<file path="src/rtl/timer_dev_if.sv">
// Bus port bundle for the countdown timer: word address, write strobe,
// write/read data and the interrupt line toward cp0.
interface timer_dev_if;
    logic [1:0]  addr;
    logic        WE;
    logic [31:0] Din;
    logic [31:0] Dout;
    logic        IRQ;

    modport master (output addr, output WE, output Din, input Dout, input IRQ);
    modport slave  (input addr, input WE, input Din, output Dout, output IRQ);
endinterface

</file>
<file path="src/rtl/timer_dev.sv">
// Programmable countdown timer: CTRL/PRESET/COUNT registers, one-shot or
// auto-reload. Optional tick prescaler enabled by defining TIMER_PRESCALE_EN.
module timer_dev #(
    parameter int PRESCALE_DIV = 4
) (
    input logic         clk,
    input logic         clr,
    timer_dev_if.slave  bus
);
    typedef enum logic [1:0] {IDLE, LOAD, CNT, INT} state_e;

    state_e      state_q, state_d;
    logic [3:0]  ctrl_q, ctrl_d;
    logic [31:0] preset_q, preset_d;
    logic [31:0] count_q, count_d;
    logic        irq_pend_q, irq_pend_d;
    logic        sw_wr;
    logic        tick;
    logic        auto_reload;

`ifdef TIMER_PRESCALE_EN
    logic [7:0] presc_q, presc_d;
    assign tick = (presc_q == 8'(PRESCALE_DIV - 1));
`else
    logic unused_div;
    assign unused_div = ^PRESCALE_DIV;
    assign tick = 1'b1;
`endif

    assign sw_wr       = bus.WE && (bus.addr == 2'd0 || bus.addr == 2'd1);
    assign auto_reload = (ctrl_q[2:1] == 2'd1);

    always_comb begin
        state_d    = state_q;
        ctrl_d     = ctrl_q;
        preset_d   = preset_q;
        count_d    = count_q;
        irq_pend_d = irq_pend_q;
`ifdef TIMER_PRESCALE_EN
        presc_d    = presc_q;
`endif
        // auto-reload interrupt is a single-cycle pulse
        if (irq_pend_q && auto_reload)
            irq_pend_d = 1'b0;

        case (state_q)
            IDLE: if (ctrl_q[0]) state_d = LOAD;
            LOAD: begin
                count_d = preset_q;
`ifdef TIMER_PRESCALE_EN
                presc_d = 8'd0;
`endif
                state_d = ctrl_q[0] ? CNT : IDLE;
            end
            CNT: begin
                if (!ctrl_q[0]) begin
                    state_d = IDLE;
                end else if (tick) begin
`ifdef TIMER_PRESCALE_EN
                    presc_d = 8'd0;
`endif
                    // PRESET=0 lands here on the first tick, same as PRESET=1
                    if (count_q <= 32'd1) begin
                        count_d = 32'd0;
                        state_d = INT;
                    end else begin
                        count_d = count_q - 32'd1;
                    end
                end else begin
`ifdef TIMER_PRESCALE_EN
                    presc_d = presc_q + 8'd1;
`endif
                end
            end
            INT: begin
                irq_pend_d = 1'b1;
                if (auto_reload) begin
                    state_d = LOAD;
                end else begin
                    ctrl_d[0] = 1'b0;
                    state_d   = IDLE;
                end
            end
            default: state_d = IDLE;
        endcase

        // software write wins over any hardware update of the written register
        if (sw_wr) begin
            state_d    = IDLE;
            irq_pend_d = 1'b0;
`ifdef TIMER_PRESCALE_EN
            presc_d    = 8'd0;
`endif
            if (bus.addr == 2'd0) ctrl_d   = bus.Din[3:0];
            else                  preset_d = bus.Din;
        end
    end

    always_ff @(posedge clk) begin
        if (clr) begin
            state_q    <= IDLE;
            ctrl_q     <= 4'd0;
            preset_q   <= 32'd0;
            count_q    <= 32'd0;
            irq_pend_q <= 1'b0;
`ifdef TIMER_PRESCALE_EN
            presc_q    <= 8'd0;
`endif
        end else begin
            state_q    <= state_d;
            ctrl_q     <= ctrl_d;
            preset_q   <= preset_d;
            count_q    <= count_d;
            irq_pend_q <= irq_pend_d;
`ifdef TIMER_PRESCALE_EN
            presc_q    <= presc_d;
`endif
        end
    end

    always_comb begin
        case (bus.addr)
            2'd0:    bus.Dout = {28'd0, ctrl_q};
            2'd1:    bus.Dout = preset_q;
            2'd2:    bus.Dout = count_q;
            default: bus.Dout = 32'd0;
        endcase
    end

    assign bus.IRQ = irq_pend_q & ctrl_q[3];
endmodule

</file>
<file path="src/flat_wrapper.sv">
// flat-port wrapper written by rule: the top's interface ports become plain ports
module timer_dev_flat 
#(
    parameter int PRESCALE_DIV = 4
)
  (clk, clr, bus_addr, bus_WE, bus_Din, bus_Dout, bus_IRQ);
  timer_dev_if bus_i ();
  input logic clk;
  input logic clr;
  input wire logic [$bits(bus_i.addr)-1:0] bus_addr;
  input wire logic [$bits(bus_i.WE)-1:0] bus_WE;
  input wire logic [$bits(bus_i.Din)-1:0] bus_Din;
  output wire logic [$bits(bus_i.Dout)-1:0] bus_Dout;
  output wire logic [$bits(bus_i.IRQ)-1:0] bus_IRQ;
  assign bus_i.addr = bus_addr;
  assign bus_i.WE = bus_WE;
  assign bus_i.Din = bus_Din;
  assign bus_Dout = bus_i.Dout;
  assign bus_IRQ = bus_i.IRQ;
  timer_dev #(.PRESCALE_DIV(PRESCALE_DIV)) u_core (.clk(clk), .clr(clr), .bus(bus_i));
endmodule
</file>
<file path="config.mk">
export PLATFORM = ihp-sg13g2
export DESIGN_NAME = timer_dev_flat
export DESIGN_NICKNAME = d
export VERILOG_FILES = /design/src/rtl/timer_dev_if.sv /design/src/rtl/timer_dev.sv /design/src/flat_wrapper.sv
export SDC_FILE = /design/constraint.sdc
export NUM_CORES = 1
export LEC_CHECK = 0
export BUFFER_PORTS_ARGS = -buffer_cell sg13g2_buf_2
export CORE_AREA = 18 18 152 122
export DETAILED_ROUTE_END_ITERATION = 16
export DIE_AREA = 0 0 170 140
export GPL_ROUTABILITY_DRIVEN = 0
export GPL_TIMING_DRIVEN = 0
export PLACE_DENSITY = 0.85
export SLEW_MARGIN = 20
export SYNTH_ARGS = -nofsm -noshare
export SYNTH_HDL_FRONTEND = slang
export SYNTH_SLANG_ARGS = --single-unit
</file>
<file path="constraint.sdc">
create_clock -name clk -period 3.2 [get_ports clk]
set_input_delay 0.8 -clock clk [delete_from_list [all_inputs] [get_ports clk]]
set_output_delay 0.8 -clock clk [all_outputs]
set_load 0.05 [all_outputs]
</file>
---- Word level (Yosys, flattened, before mapping) ----
Cells that the tools add are included.
cells by class
  $add $sub $neg .......................... 1
  order comparisons ....................... 1
  equality and inequality tests ........... 9
  multiplexer cells ....................... 16
  bitwise operators ....................... 2
  reductions and logical operators ........ 12
operator list
  operator                                                                 number
  32-bit one-hot mux with 3 select lines                                   1
  32-bit two-way mux                                                       2
  32-bit one-hot mux with 2 select lines                                   1
  32-bit by 1-bit <= comparator with 1-bit output, second input constant   1
  32-bit by 1-bit subtractor with 32-bit output, second input constant     1
  2-bit two-way mux                                                        4
  2-bit one-hot mux with 4 select lines                                    1
  2-bit AND reduction                                                      4
  1-bit two-way mux                                                        7
  2-bit by 1-bit == test with 1-bit output, second input constant          3
  2-bit == test, second input constant                                     3
  2-bit zero test                                                          2
  2-bit by 1-bit inequality test with 1-bit output, second input constant  2
  2-bit nonzero test                                                       2
  3-bit inequality test, second input constant                             1
  1-bit logical AND                                                        2
  2-bit OR reduction                                                       1
  1-bit AND                                                                1
  1-bit logical OR                                                         1
  1-bit NOT                                                                1
storage, ports and cells
  register bits after elaboration ......... 71
  input port bits ......................... 37
  output and inout port bits .............. 33

---- Depth between registers and ports, before layout ----
Gate-level depths: netlist of run 1.
  word-level depth ........................ 5
  mapped depth ............................ 8
  mapped depth without buffers ............ 6

---- Worst setup path after synthesis of run 1 ----
Ideal clock, no wire load.
  path type ............................... input port to output port
  start point ............................. in bus_addr[0]
  end point ............................... out bus_Dout[11]
  arrival ................................. 1.636 ns
  required time ........................... 2.400 ns
  setup slack ............................. 0.764 ns
  cell stages on the path ................. 6
  path through ............................ buf_1 -> nor2b_1 -> buf_1 -> buf_1 -> a22oi_1 -> inv_1
between the ends
  cells in the longest elaborated chain, start to end .. 2
ends and longest elaborated chain
  what                                         line                RTL
  start: declaration                           flat_wrapper.sv:10  input wire logic [$bits(bus_i.addr)-1:0] bus_addr;
  2-bit == test, or another cell as far along  timer_dev.sv:122    case (bus.addr)
  32-bit one-hot mux with 3 select lines (*)   timer_dev.sv:122
  end: declaration                             flat_wrapper.sv:13  output wire logic [$bits(bus_i.Dout)-1:0] bus_Dout;
Every way passes the cells marked *; elsewhere a longest branch is shown, timed or not.

---- Worst setup path after layout of run 1 ----
  start point ............................. in bus_addr[0]
  end point ............................... out bus_Dout[29]
The elaborated chain is that of the path after synthesis.

==> impl_metrics.ini, run 1 <==
[status]
run_status = finished with violations
violations_in_the_final_reports = max-fanout violations

[synthesis]
ys.warnings.count = 1
synth_top_area_share_pct = 44.0
post_synth_num_cell_types = 30
yosys.cell_count.top_type = sg13g2_nand2_1
sequential_area_share_after_synthesis_pct = 44.0
post_synth_main_area_contributors = sg13g2_dfrbpq_1 44%, sg13g2_a21oi_1 8.5%, sg13g2_nand2_1 8.3%, sg13g2_a22oi_1 5.6%, sg13g2_o21ai_1 5.6%
synth-seq-cells = 71
syn_inst = 569
commonest_cells_in_the_synthesized_netlist = 90 x sg13g2_nand2_1, 74 x sg13g2_a21oi_1, 71 x sg13g2_dfrbpq_1
synth_top_area_cell = sg13g2_dfrbpq_1
synthesis.area_per_instance_um2 = 13.9
netlist_area_um2 = 7910
synth_flop_cell = sg13g2_dfrbpq_1

[die]
fp.dieH_um = 140
fp.dieArea_um2 = 23800
fp-row-count = 27
ioPinCount = 70
initial_utilization_pct = 58.1
core_area_um2 = 13600
die_x_um = 170
taps = 0

[timing]
setup_viol = 0
timing.final.hold_violations = 0
drv_fanout = 1
fin_setup_tns_ps = 0
max_freq_ghz = 0.350
layout_min_cycle_time_ps = 2860
timing_worst_slew_pin_value_ps = 502
final_min_period_over_clock_period_pct = 89.3
fin_worst_skew_ps = 7.55
timing.slew.headroom_pct = 80.0
report.final.slew_viol_count = 0
timing.hold.ws_ps = 312
grt_setup_unrepaired = false

[route]
drc_errors = 0
drt_first_pass_iters = 7
drt-wirelength-per-cell_um = 26.8
avgViaCountPerCell = 6.35
first_drt_iteration_drcs = 520
wirelength_um = 20700
dr_total_vias = 4897
final_antenna_net_count = 0

[worst_setup_path]
timing.critical_path.arrival_ps = 2060
ordered_list_of_cells_on_the_worst_path = buf_1 -> nor2b_1 -> buf_1 -> buf_1 -> buf_1 -> buf_1 -> a22oi_1 -> inv_1 -> buf_2
worst-path-max-fanout = 8
timing.critical_path.from_type = input port
critical_path.max_stage_delay_ps = 200
critPathCaptureType = output pin
timing.reg2reg.setup_slack_ps = 1090
worst-endpoint-required_ps = 2400
crit_path_frequent_cell = sg13g2_buf_1
worst-setup-path-type = in -> out
slowest_stage = sg13g2_buf_1

[placement]
dp.final_hpwl_um = 16400
io_buffers = 66

[clock_tree]
clock_tree.buffer_depth = 2
clock_latency_ps = 340
cts_resized = 0
ctsHoldBuffers = 0
cts_made_buffers = 17
cts_tree = done
cts_max_level = 4
cts_post_setup_buffers_inserted = 0
clkTransAtPathRegs_ps = 30
clkSinkCount = 71
root_buffer = sg13g2_buf_4

[layout]
drive_above_1_share_pct = 12.8
finish.utilization_pct = 71.6
antenna-diode-count = 0
synthToLayoutAreaGrowth_pct = 23.2
number_of_nets_in_the_layout = 801

[global_routing]
grt_util_all_layers_pct = 11.9
grt_antenna_before_repair = 0
grt_pass1_vias = 4768
grt_remaining_overflow = 0
grt_first_pass_wirelength_um = 32100
grt_max_degree = 17

[worst_hold_path]
hold_class = reg -> reg

[power]
worst_ir_drop_vdd_mv = 3.58
pleak_nw = 287
power-per-cell-area_nw_per_um2 = 206

[run]
maxCapViolCount = 0
-- metal layers --
metal	up-vias	GRT usage, %	routed length (um)
Metal1	2361	-	-
Metal2	2181	28.3	9440
Metal3	345	19.5	9280
Metal4	10	1.08	1850
Metal5	-	0	89
-- cell families after synthesis --
| family | count (synthesis) | share of synthesized area, % |
|---|---|---|
| AO/OA/AOI/OAI | 178 | 22.2 |
| buffers and inverters | 89 | 7.69 |
| flip-flops | 71 | 44.0 |
| multiplexers | 2 | 0.459 |
| other | 1 | 0.0918 |
| AND/OR/NAND/NOR | 228 | 25.5 |
-- flip-flops by register name, indices dropped and copies added, names as in the netlist --
| name | flops |
|---|---|
| u_core.count_q | 32 |
| u_core.ctrl_q | 4 |
| u_core.irq_pend_q | 1 |
| u_core.preset_q | 32 |
| u_core.state_q | 2 |
-- where the power goes --
part	internal [mW]	switching, mW
Combinational	0.0449	0.0936
Sequential	1.22	0.00826
Clock	0.385	0.254
-- cells in the final DEF (no fill, tap or decap), types with 4 or more instances in the layout --
cell             instances
sg13g2_tiehi            71
sg13g2_buf_1            82
sg13g2_buf_8            16
sg13g2_nand2_1          90
sg13g2_nor2_1           22
sg13g2_nand2b_1          6
sg13g2_inv_1            46
sg13g2_dfrbpq_1         71
sg13g2_buf_2            74
sg13g2_and3_1            8
sg13g2_nor3_1           24
sg13g2_nor2b_1          14
sg13g2_a21oi_1          74
sg13g2_a221oi_1         10
sg13g2_and2_1           20
sg13g2_nand3b_1          4
sg13g2_a22oi_1          41
sg13g2_nor4_1           12
sg13g2_a21o_1            4
sg13g2_o21ai_1          49
sg13g2_or2_1             6
sg13g2_nand4_1           5
sg13g2_or3_1             4
-- area by class of cell --
type | count | area (um^2)
tie cells | 71 | 515
fillers | 683 | 3870
clock buffers | 17 | 392
clock inverters | 9 | 49.0
multi-input cells | 408 | 3810
plain buffers | 52 | 406
inverters | 37 | 201
repair buffers | 106 | 889
flip-flops and latches | 71 | 3480
-- critical path, delay by kind of cell --
kind            cells  cell delay, ps
compound gates      1             130
buf+inv             7             950
simple gates        1             170
-- stage by stage --
| step | cell area, um^2 | power [mW] | std cells | setup WS (ps) |
|---|---|---|---|---|
| finish | 9750 | 2.01 | 771 | 343 |
| global route | 9750 | 2.07 | 771 | 223 |
| CTS | 9750 | 2.01 | 771 | 374 |
| detailed placement | 9300 | 1.37 | 745 | 382 |
| global placement | 9010 | 1.36 | 705 | 529 |
| floorplan | 8420 | 1.32 | 639 | 764 |
-- final timing paths --
| check | start | endpoint | cells after the start |
|---|---|---|---|
| setup / recovery | bus_addr[0] | bus_Dout[29] | 9 |
| hold / removal | u_core.irq_pend_q$_SDFFE_PP0P_ | u_core.irq_pend_q$_SDFFE_PP0P_ | 2 |
| setup reg to reg | u_core.state_q[0]$_SDFFE_PP0P_ | u_core.count_q[11]$_SDFFE_PP0P_ | 11 |
| hold reg to reg | u_core.irq_pend_q$_SDFFE_PP0P_ | u_core.irq_pend_q$_SDFFE_PP0P_ | 2 |
Note: power is estimated with default switching activity, not from simulation.
==> run 2, diff against run 1 <==
--- a/config.mk
+++ b/config.mk
@@ -12,6 +12,7 @@
 export GPL_ROUTABILITY_DRIVEN = 0
 export GPL_TIMING_DRIVEN = 0
 export PLACE_DENSITY = 0.85
+export RECOVER_POWER = 100
 export SLEW_MARGIN = 20
 export SYNTH_ARGS = -nofsm -noshare
 export SYNTH_HDL_FRONTEND = slang
==> run 2 against run 1 <==
  * The run still ends with max-fanout violations unresolved
  * Non-clock buffer count is the same
  * Worst hold slack got worse by 0.55 ps
  * Core utilization is 0.73 points lower
  * Wire length is essentially flat
  * Sequential power about the same
  * Cell area decreased by 1.0%
  * Clock skew about the same
  * Die area unchanged
  * Global-route usage unchanged
  * Flip-flop and latch count stayed put
  * First-iteration DRC count is 5.4% lower
  * Worst setup slack got worse by 48 ps
  * Largest cell class unchanged
  * Largest power group unchanged
==> impl_metrics.ini, run 2 (synthesis gave the netlist of run 1 again) <==
[worst_setup_path]
critical_path.startpoint = bus_addr[0]
kind_of_cell_adding_the_most_delay_to_the_critical_path = buffers and inverters
worst-path-max-fanout = 8
slowest_stage = sg13g2_buf_1
worst-setup-path-type = in -> out
critPathCaptureType = output pin
crit_path_frequent_cell = sg13g2_buf_1
rr_startpoint = u_core.count_q[5]$_SDFFE_PP0P_
crit_buf_inv = 7
timing.critical_path.arrival_ps = 2110
worst-endpoint-required_ps = 2400
timing.critical_path.from_type = input port
critical_path.max_stage_delay_ps = 210
ordered_list_of_cells_on_the_worst_path = buf_1 -> nor2b_1 -> buf_1 -> buf_1 -> buf_1 -> buf_1 -> a22oi_1 -> inv_1 -> buf_1

[status]
violations_in_the_final_reports = max-fanout violations
run_status = finished with violations

[clock_tree]
root_buffer = sg13g2_buf_4
cts_post_setup_buffers_inserted = 0
cts_resized = 0
clock_tree.buffer_depth = 2
clkSinkCount = 71
clkTransAtPathRegs_ps = 30
cts_tree = done
cts_max_level = 4
cts_made_buffers = 17
clock_latency_ps = 340
ctsHoldBuffers = 0

[placement]
dpl-instance-area_um2 = 9300
dp.final_hpwl_um = 16400
io_buffers = 66

[timing]
report.final.slew_viol_count = 0
fin_setup_tns_ps = 0
layout_min_cycle_time_ps = 2910
timing.slew.headroom_pct = 75.8
timing_worst_slew_pin_value_ps = 606
max_freq_ghz = 0.344
final_min_period_over_clock_period_pct = 90.8
setup_viol = 0
grt_setup_unrepaired = false
drv_fanout = 1
timing.final.hold_violations = 0
fin_worst_skew_ps = 7.08

[power]
switching_part_of_the_total_power_pct = 17.7
worst_ir_drop_vdd_mv = 3.61
p_comb_share_pct = 6.8
power.share.clock_pct = 31.9
pleak_nw = 287
power-per-cell-area_nw_per_um2 = 208
p_int_mw = 1.65
power.net_switching_mw = 0.355
power_frac_seq_pct = 61.3

[run]
maxCapViolCount = 0

[global_routing]
grt_pass1_vias = 4768
grt_remaining_overflow = 0
grt_first_pass_wirelength_um = 32100
grt_antenna_before_repair = 0
grt_max_degree = 17
grt_util_all_layers_pct = 11.9

[die]
fp-row-count = 27
core_area_um2 = 13600
taps = 0
fp.dieH_um = 140
die_x_um = 170
ioPinCount = 70
initial_utilization_pct = 58.1
fp.dieArea_um2 = 23800

[layout]
antenna-diode-count = 0
reg.largest.list = u_core.count_q (32), u_core.preset_q (32), u_core.ctrl_q (4)
most_common_cell_after_layout_fill_and_taps_aside = sg13g2_buf_1
synthToLayoutAreaGrowth_pct = 22.0
number_of_nets_in_the_layout = 801
fin_area_um2 = 9650
most-common-layout-cells = 121 x sg13g2_buf_1, 91 x sg13g2_nand2_1, 74 x sg13g2_a21oi_1
drive_above_1_share_pct = 7.39

[route]
drt-wirelength-per-cell_um = 26.8
dr_total_vias = 4911
final_antenna_net_count = 0
first_drt_iteration_drcs = 492
drc_errors = 0
avgViaCountPerCell = 6.37
drt_first_pass_iters = 5
wirelength_um = 20700

[worst_hold_path]
min-delay-start = u_core.irq_pend_q$_SDFFE_PP0P_
hold_class = reg -> reg
==> run 2: area by class of cell <==
class                           instances  area [um^2]
Buffer                                 52          385
Clock buffer                           17          392
Clock inverter                          9         49.0
Fill cell                             705         3970
Inverter                               37          201
Multi-Input combinational cell        408         3800
Sequential cell                        71         3480
Tie cell                               71          515
Timing Repair Buffer                  106          829
==> run 2: per-layer routing <==
metal / vias to the layer above / GRT usage (%) / routed length [um]
Metal1: 2361 / - / -
Metal2: 2180 / 28.3 / 9290
Metal3: 356 / 19.5 / 9290
Metal4: 14 / 1.08 / 2010
Metal5: - / 0 / 81
==> run 2: worst register-to-register path, stage delays in order, from the launching register on <==
cell	delay, ps
sg13g2_dfrbpq_1	170
sg13g2_buf_1	140
sg13g2_nor3_1	300
sg13g2_nand2_1	290
sg13g2_nor4_1	570
sg13g2_nor2_1	330
sg13g2_buf_1	160
sg13g2_buf_1	200
sg13g2_a221oi_1	200
sg13g2_nor2_1	70
==> run 2: power by group through the flow <==
stage	Combinational [mW]	Clock, mW	Sequential, mW
final	0.136	0.639	1.23
after global routing	0.149	0.689	1.23
after CTS	0.134	0.651	1.23
after detailed placement	0.133	0	1.24
after global placement	0.120	0	1.24
after floorplan	0.0809	0	1.24
==> run 2: worst paths after layout <==
path                                         end  slack (ps)  cells past startpoint
setup / recovery                    bus_Dout[15]         290                      9
hold / removal    u_core.irq_pend_q$_SDFFE_PP0P_         310                      2
setup reg to reg  u_core.count_q[9]$_SDFFE_PP0P_         650                      9
hold reg to reg   u_core.irq_pend_q$_SDFFE_PP0P_         310                      2
==> run 2: per-stage QoR <==
step                util, %  cells  setup WS, ps  hold slack, ps  total power, mW
floorplan                 -    639           764             279             1.32
global placement       66.2    705           529             296             1.36
detailed placement     68.3    745           382             306             1.37
CTS                    71.6    771           374             316             2.01
global route           70.8    771           161             336             2.07
finish                 70.8    771           295             311             2.00
==> run 3, diff against run 2 <==
--- a/config.mk
+++ b/config.mk
@@ -6,12 +6,12 @@
 export NUM_CORES = 1
 export LEC_CHECK = 0
 export BUFFER_PORTS_ARGS = -buffer_cell sg13g2_buf_2
-export CORE_AREA = 18 18 152 122
+export CORE_AREA = 18 18 171 136
 export DETAILED_ROUTE_END_ITERATION = 16
-export DIE_AREA = 0 0 170 140
+export DIE_AREA = 0 0 189 154
 export GPL_ROUTABILITY_DRIVEN = 0
 export GPL_TIMING_DRIVEN = 0
-export PLACE_DENSITY = 0.85
+export PLACE_DENSITY = 0.68
 export RECOVER_POWER = 100
 export SLEW_MARGIN = 20
 export SYNTH_ARGS = -nofsm -noshare
==> run 3 against run 2 <==
  * Highest routed layer unchanged
  * The run still ends with max-fanout violations unresolved
  * Wire length increased by 1.6%
  * Fmax decreased by 0.79%
  * Clock-buffer cell count unchanged
  * Worst hold slack got worse by 5.4 ps
  * Combinational power about the same
==> impl_metrics.ini, run 3 (synthesis gave the netlist of run 1 again) <==
[worst_hold_path]
min-delay-start = u_core.irq_pend_q$_SDFFE_PP0P_
whs_path_depth = 2
holdPathEnd = u_core.irq_pend_q$_SDFFE_PP0P_
hold_class = reg -> reg

[route]
first_drt_iteration_drcs = 352
wl_metal2_um = 9640
final_antenna_net_count = 0
drc_errors = 0
wirelength_um = 21000
drt-wirelength-per-cell_um = 27.2
wl_metal3_um = 9990
drt_first_pass_iters = 4
avgViaCountPerCell = 5.97
dr_total_vias = 4605
routed_length_on_metal4_um = 1280

[die]
taps = 0
die_x_um = 189
ioPinCount = 70
fp.dieArea_um2 = 29100
core_area_um2 = 17300
fp.dieH_um = 154
initial_utilization_pct = 45.7
fp-row-count = 30

[clock_tree]
cts_tree = done
cts_made_buffers = 17
clock_latency_ps = 300
clkTransAtPathRegs_ps = 30
cts_max_level = 4
clock_tree.buffer_depth = 2
ctsHoldBuffers = 0
clkSinkCount = 71
root_buffer = sg13g2_buf_8
cts_resized = 0
cts_post_setup_buffers_inserted = 0

[timing]
timing.slew.headroom_pct = 73.8
max_freq_ghz = 0.341
layout_min_cycle_time_ps = 2930
final_min_period_over_clock_period_pct = 91.5
timing_worst_slew_pin_value_ps = 658
timing.hold.ws_ps = 306
drv_fanout = 1
report.final.slew_viol_count = 0
fin_worst_skew_ps = 15.7
setup_viol = 0
grt_setup_unrepaired = false
timing.final.hold_violations = 0
setup_slack_ps = 272
fin_setup_tns_ps = 0

[power]
p_int_mw = 2.02
power-per-cell-area_nw_per_um2 = 244
p_comb_share_pct = 5.5
fin_total_pwr_mw = 2.44
power_frac_seq_pct = 50.4
worst_ir_drop_vdd_mv = 10.6
power.share.clock_pct = 44.1
power.net_switching_mw = 0.421
switching_part_of_the_total_power_pct = 17.2
pleak_nw = 493

[worst_setup_path]
timing.critical_path.from_type = input port
critPathCaptureType = output pin
crit_buf_inv = 7
worst-r2r-cell-count = 9
worst-setup-path-type = in -> out
kind_of_cell_adding_the_most_delay_to_the_critical_path = buffers and inverters
ordered_list_of_cells_on_the_worst_path = buf_1 -> nor2b_1 -> buf_1 -> buf_1 -> buf_1 -> buf_1 -> a22oi_1 -> inv_1 -> buf_1
timing.reg2reg.setup_slack_ps = 330
critical_path.max_stage_delay_ps = 220
worstReg2RegEnd = u_core.count_q[15]$_SDFFE_PP0P_
crit_path_frequent_cell = sg13g2_buf_1
worst-path-max-fanout = 8
slowest_stage = sg13g2_buf_1
timing.critical_path.arrival_ps = 2130
rr_startpoint = u_core.count_q[17]$_SDFFE_PP0P_
worst-endpoint-required_ps = 2400

[placement]
dp.final_hpwl_um = 16600
io_buffers = 66
place_ws_ps = 329

[run]
maxCapViolCount = 0

[layout]
fill_cells = 1027
finish.utilization_pct = 57.8
synthToLayoutAreaGrowth_pct = 26.6
number_of_nets_in_the_layout = 801
most-common-layout-cells = 120 x sg13g2_buf_1, 90 x sg13g2_nand2_1, 74 x sg13g2_a21oi_1
reg.largest.list = u_core.count_q (32), u_core.preset_q (32), u_core.ctrl_q (4)
antenna-diode-count = 0
drive_above_1_share_pct = 7.39
most_common_cell_after_layout_fill_and_taps_aside = sg13g2_buf_1

[status]
run_status = finished with violations
violations_in_the_final_reports = max-fanout violations

[global_routing]
grt_remaining_overflow = 0
grt_first_pass_wirelength_um = 32400
grt_antenna_before_repair = 0
grt_util_all_layers_pct = 9.90
grt_max_degree = 17
grt_pass1_vias = 4692
==> run 3: changes by cell type in the layout (fill, tap and decap cells not counted) <==
cell,delta
sg13g2_nand2_2,+1
sg13g2_nor4_2,-1
sg13g2_buf_16,+16
sg13g2_buf_2,-1
sg13g2_nor4_1,+1
sg13g2_buf_8,-15
sg13g2_buf_1,-1
sg13g2_nand2_1,-1
sg13g2_dlygate4sd2_1,+1
==> run 3: worst max path at each step <==
| stage | from | to | slack (ps) | depth (start not counted) |
|---|---|---|---|---|
| floorplan | bus_addr[0] | bus_Dout[11] | 760 | 6 |
| global placement | bus_addr[0] | bus_Dout[29] | 500 | 7 |
| detailed placement | bus_addr[0] | bus_Dout[29] | 330 | 9 |
| CTS | bus_addr[0] | bus_Dout[29] | 320 | 9 |
| global route | bus_addr[0] | bus_Dout[29] | 100 | 9 |
| finish | bus_addr[0] | bus_Dout[29] | 270 | 9 |
==> run 3: stage by stage <==
stage               std cells  area [um^2]
finish                    771        10000
global placement          705         9010
floorplan                 639         8420
global route              771        10000
CTS                       771        10100
detailed placement        745         9300
==> run 3: layout make-up <==
class / instances / area (um^2) / area share, %
Multi-Input combinational cell: 408 / 3790 / 37.9
Sequential cell: 71 / 3480 / 34.8
Timing Repair Buffer: 106 / 829 / 8.29
Clock buffer: 17 / 749 / 7.49
Tie cell: 71 / 515 / 5.15
Buffer: 52 / 397 / 3.97
Inverter: 37 / 201 / 2.01
Clock inverter: 9 / 49.0 / 0.489
==> run 3: worst register-to-register path, delay by kind of cell (launching register included) <==
family | cells | stage delay, ps
AND/OR/NAND/NOR | 5 | 1750
flip-flops | 1 | 170
AO/OA/AOI/OAI | 1 | 190
buffers and inverters | 3 | 640
==> run 3: per-layer routing <==
layer | vias to the layer above | track usage (%) | share of wire, %
Metal5 | - | 0 | 0.46
Metal4 | 5 | 0.637 | 6.1
Metal3 | 183 | 17.0 | 48
Metal2 | 2048 | 22.7 | 46
Metal1 | 2369 | - | -
==> run 3: power by group through the flow <==
stage / Sequential, mW / Combinational [mW] / Clock (mW)
after floorplan: 1.24 / 0.0809 / 0
after global placement: 1.24 / 0.123 / 0
after detailed placement: 1.24 / 0.135 / 0
after CTS: 1.23 / 0.135 / 1.09
after global routing: 1.23 / 0.150 / 1.13
final: 1.23 / 0.135 / 1.08
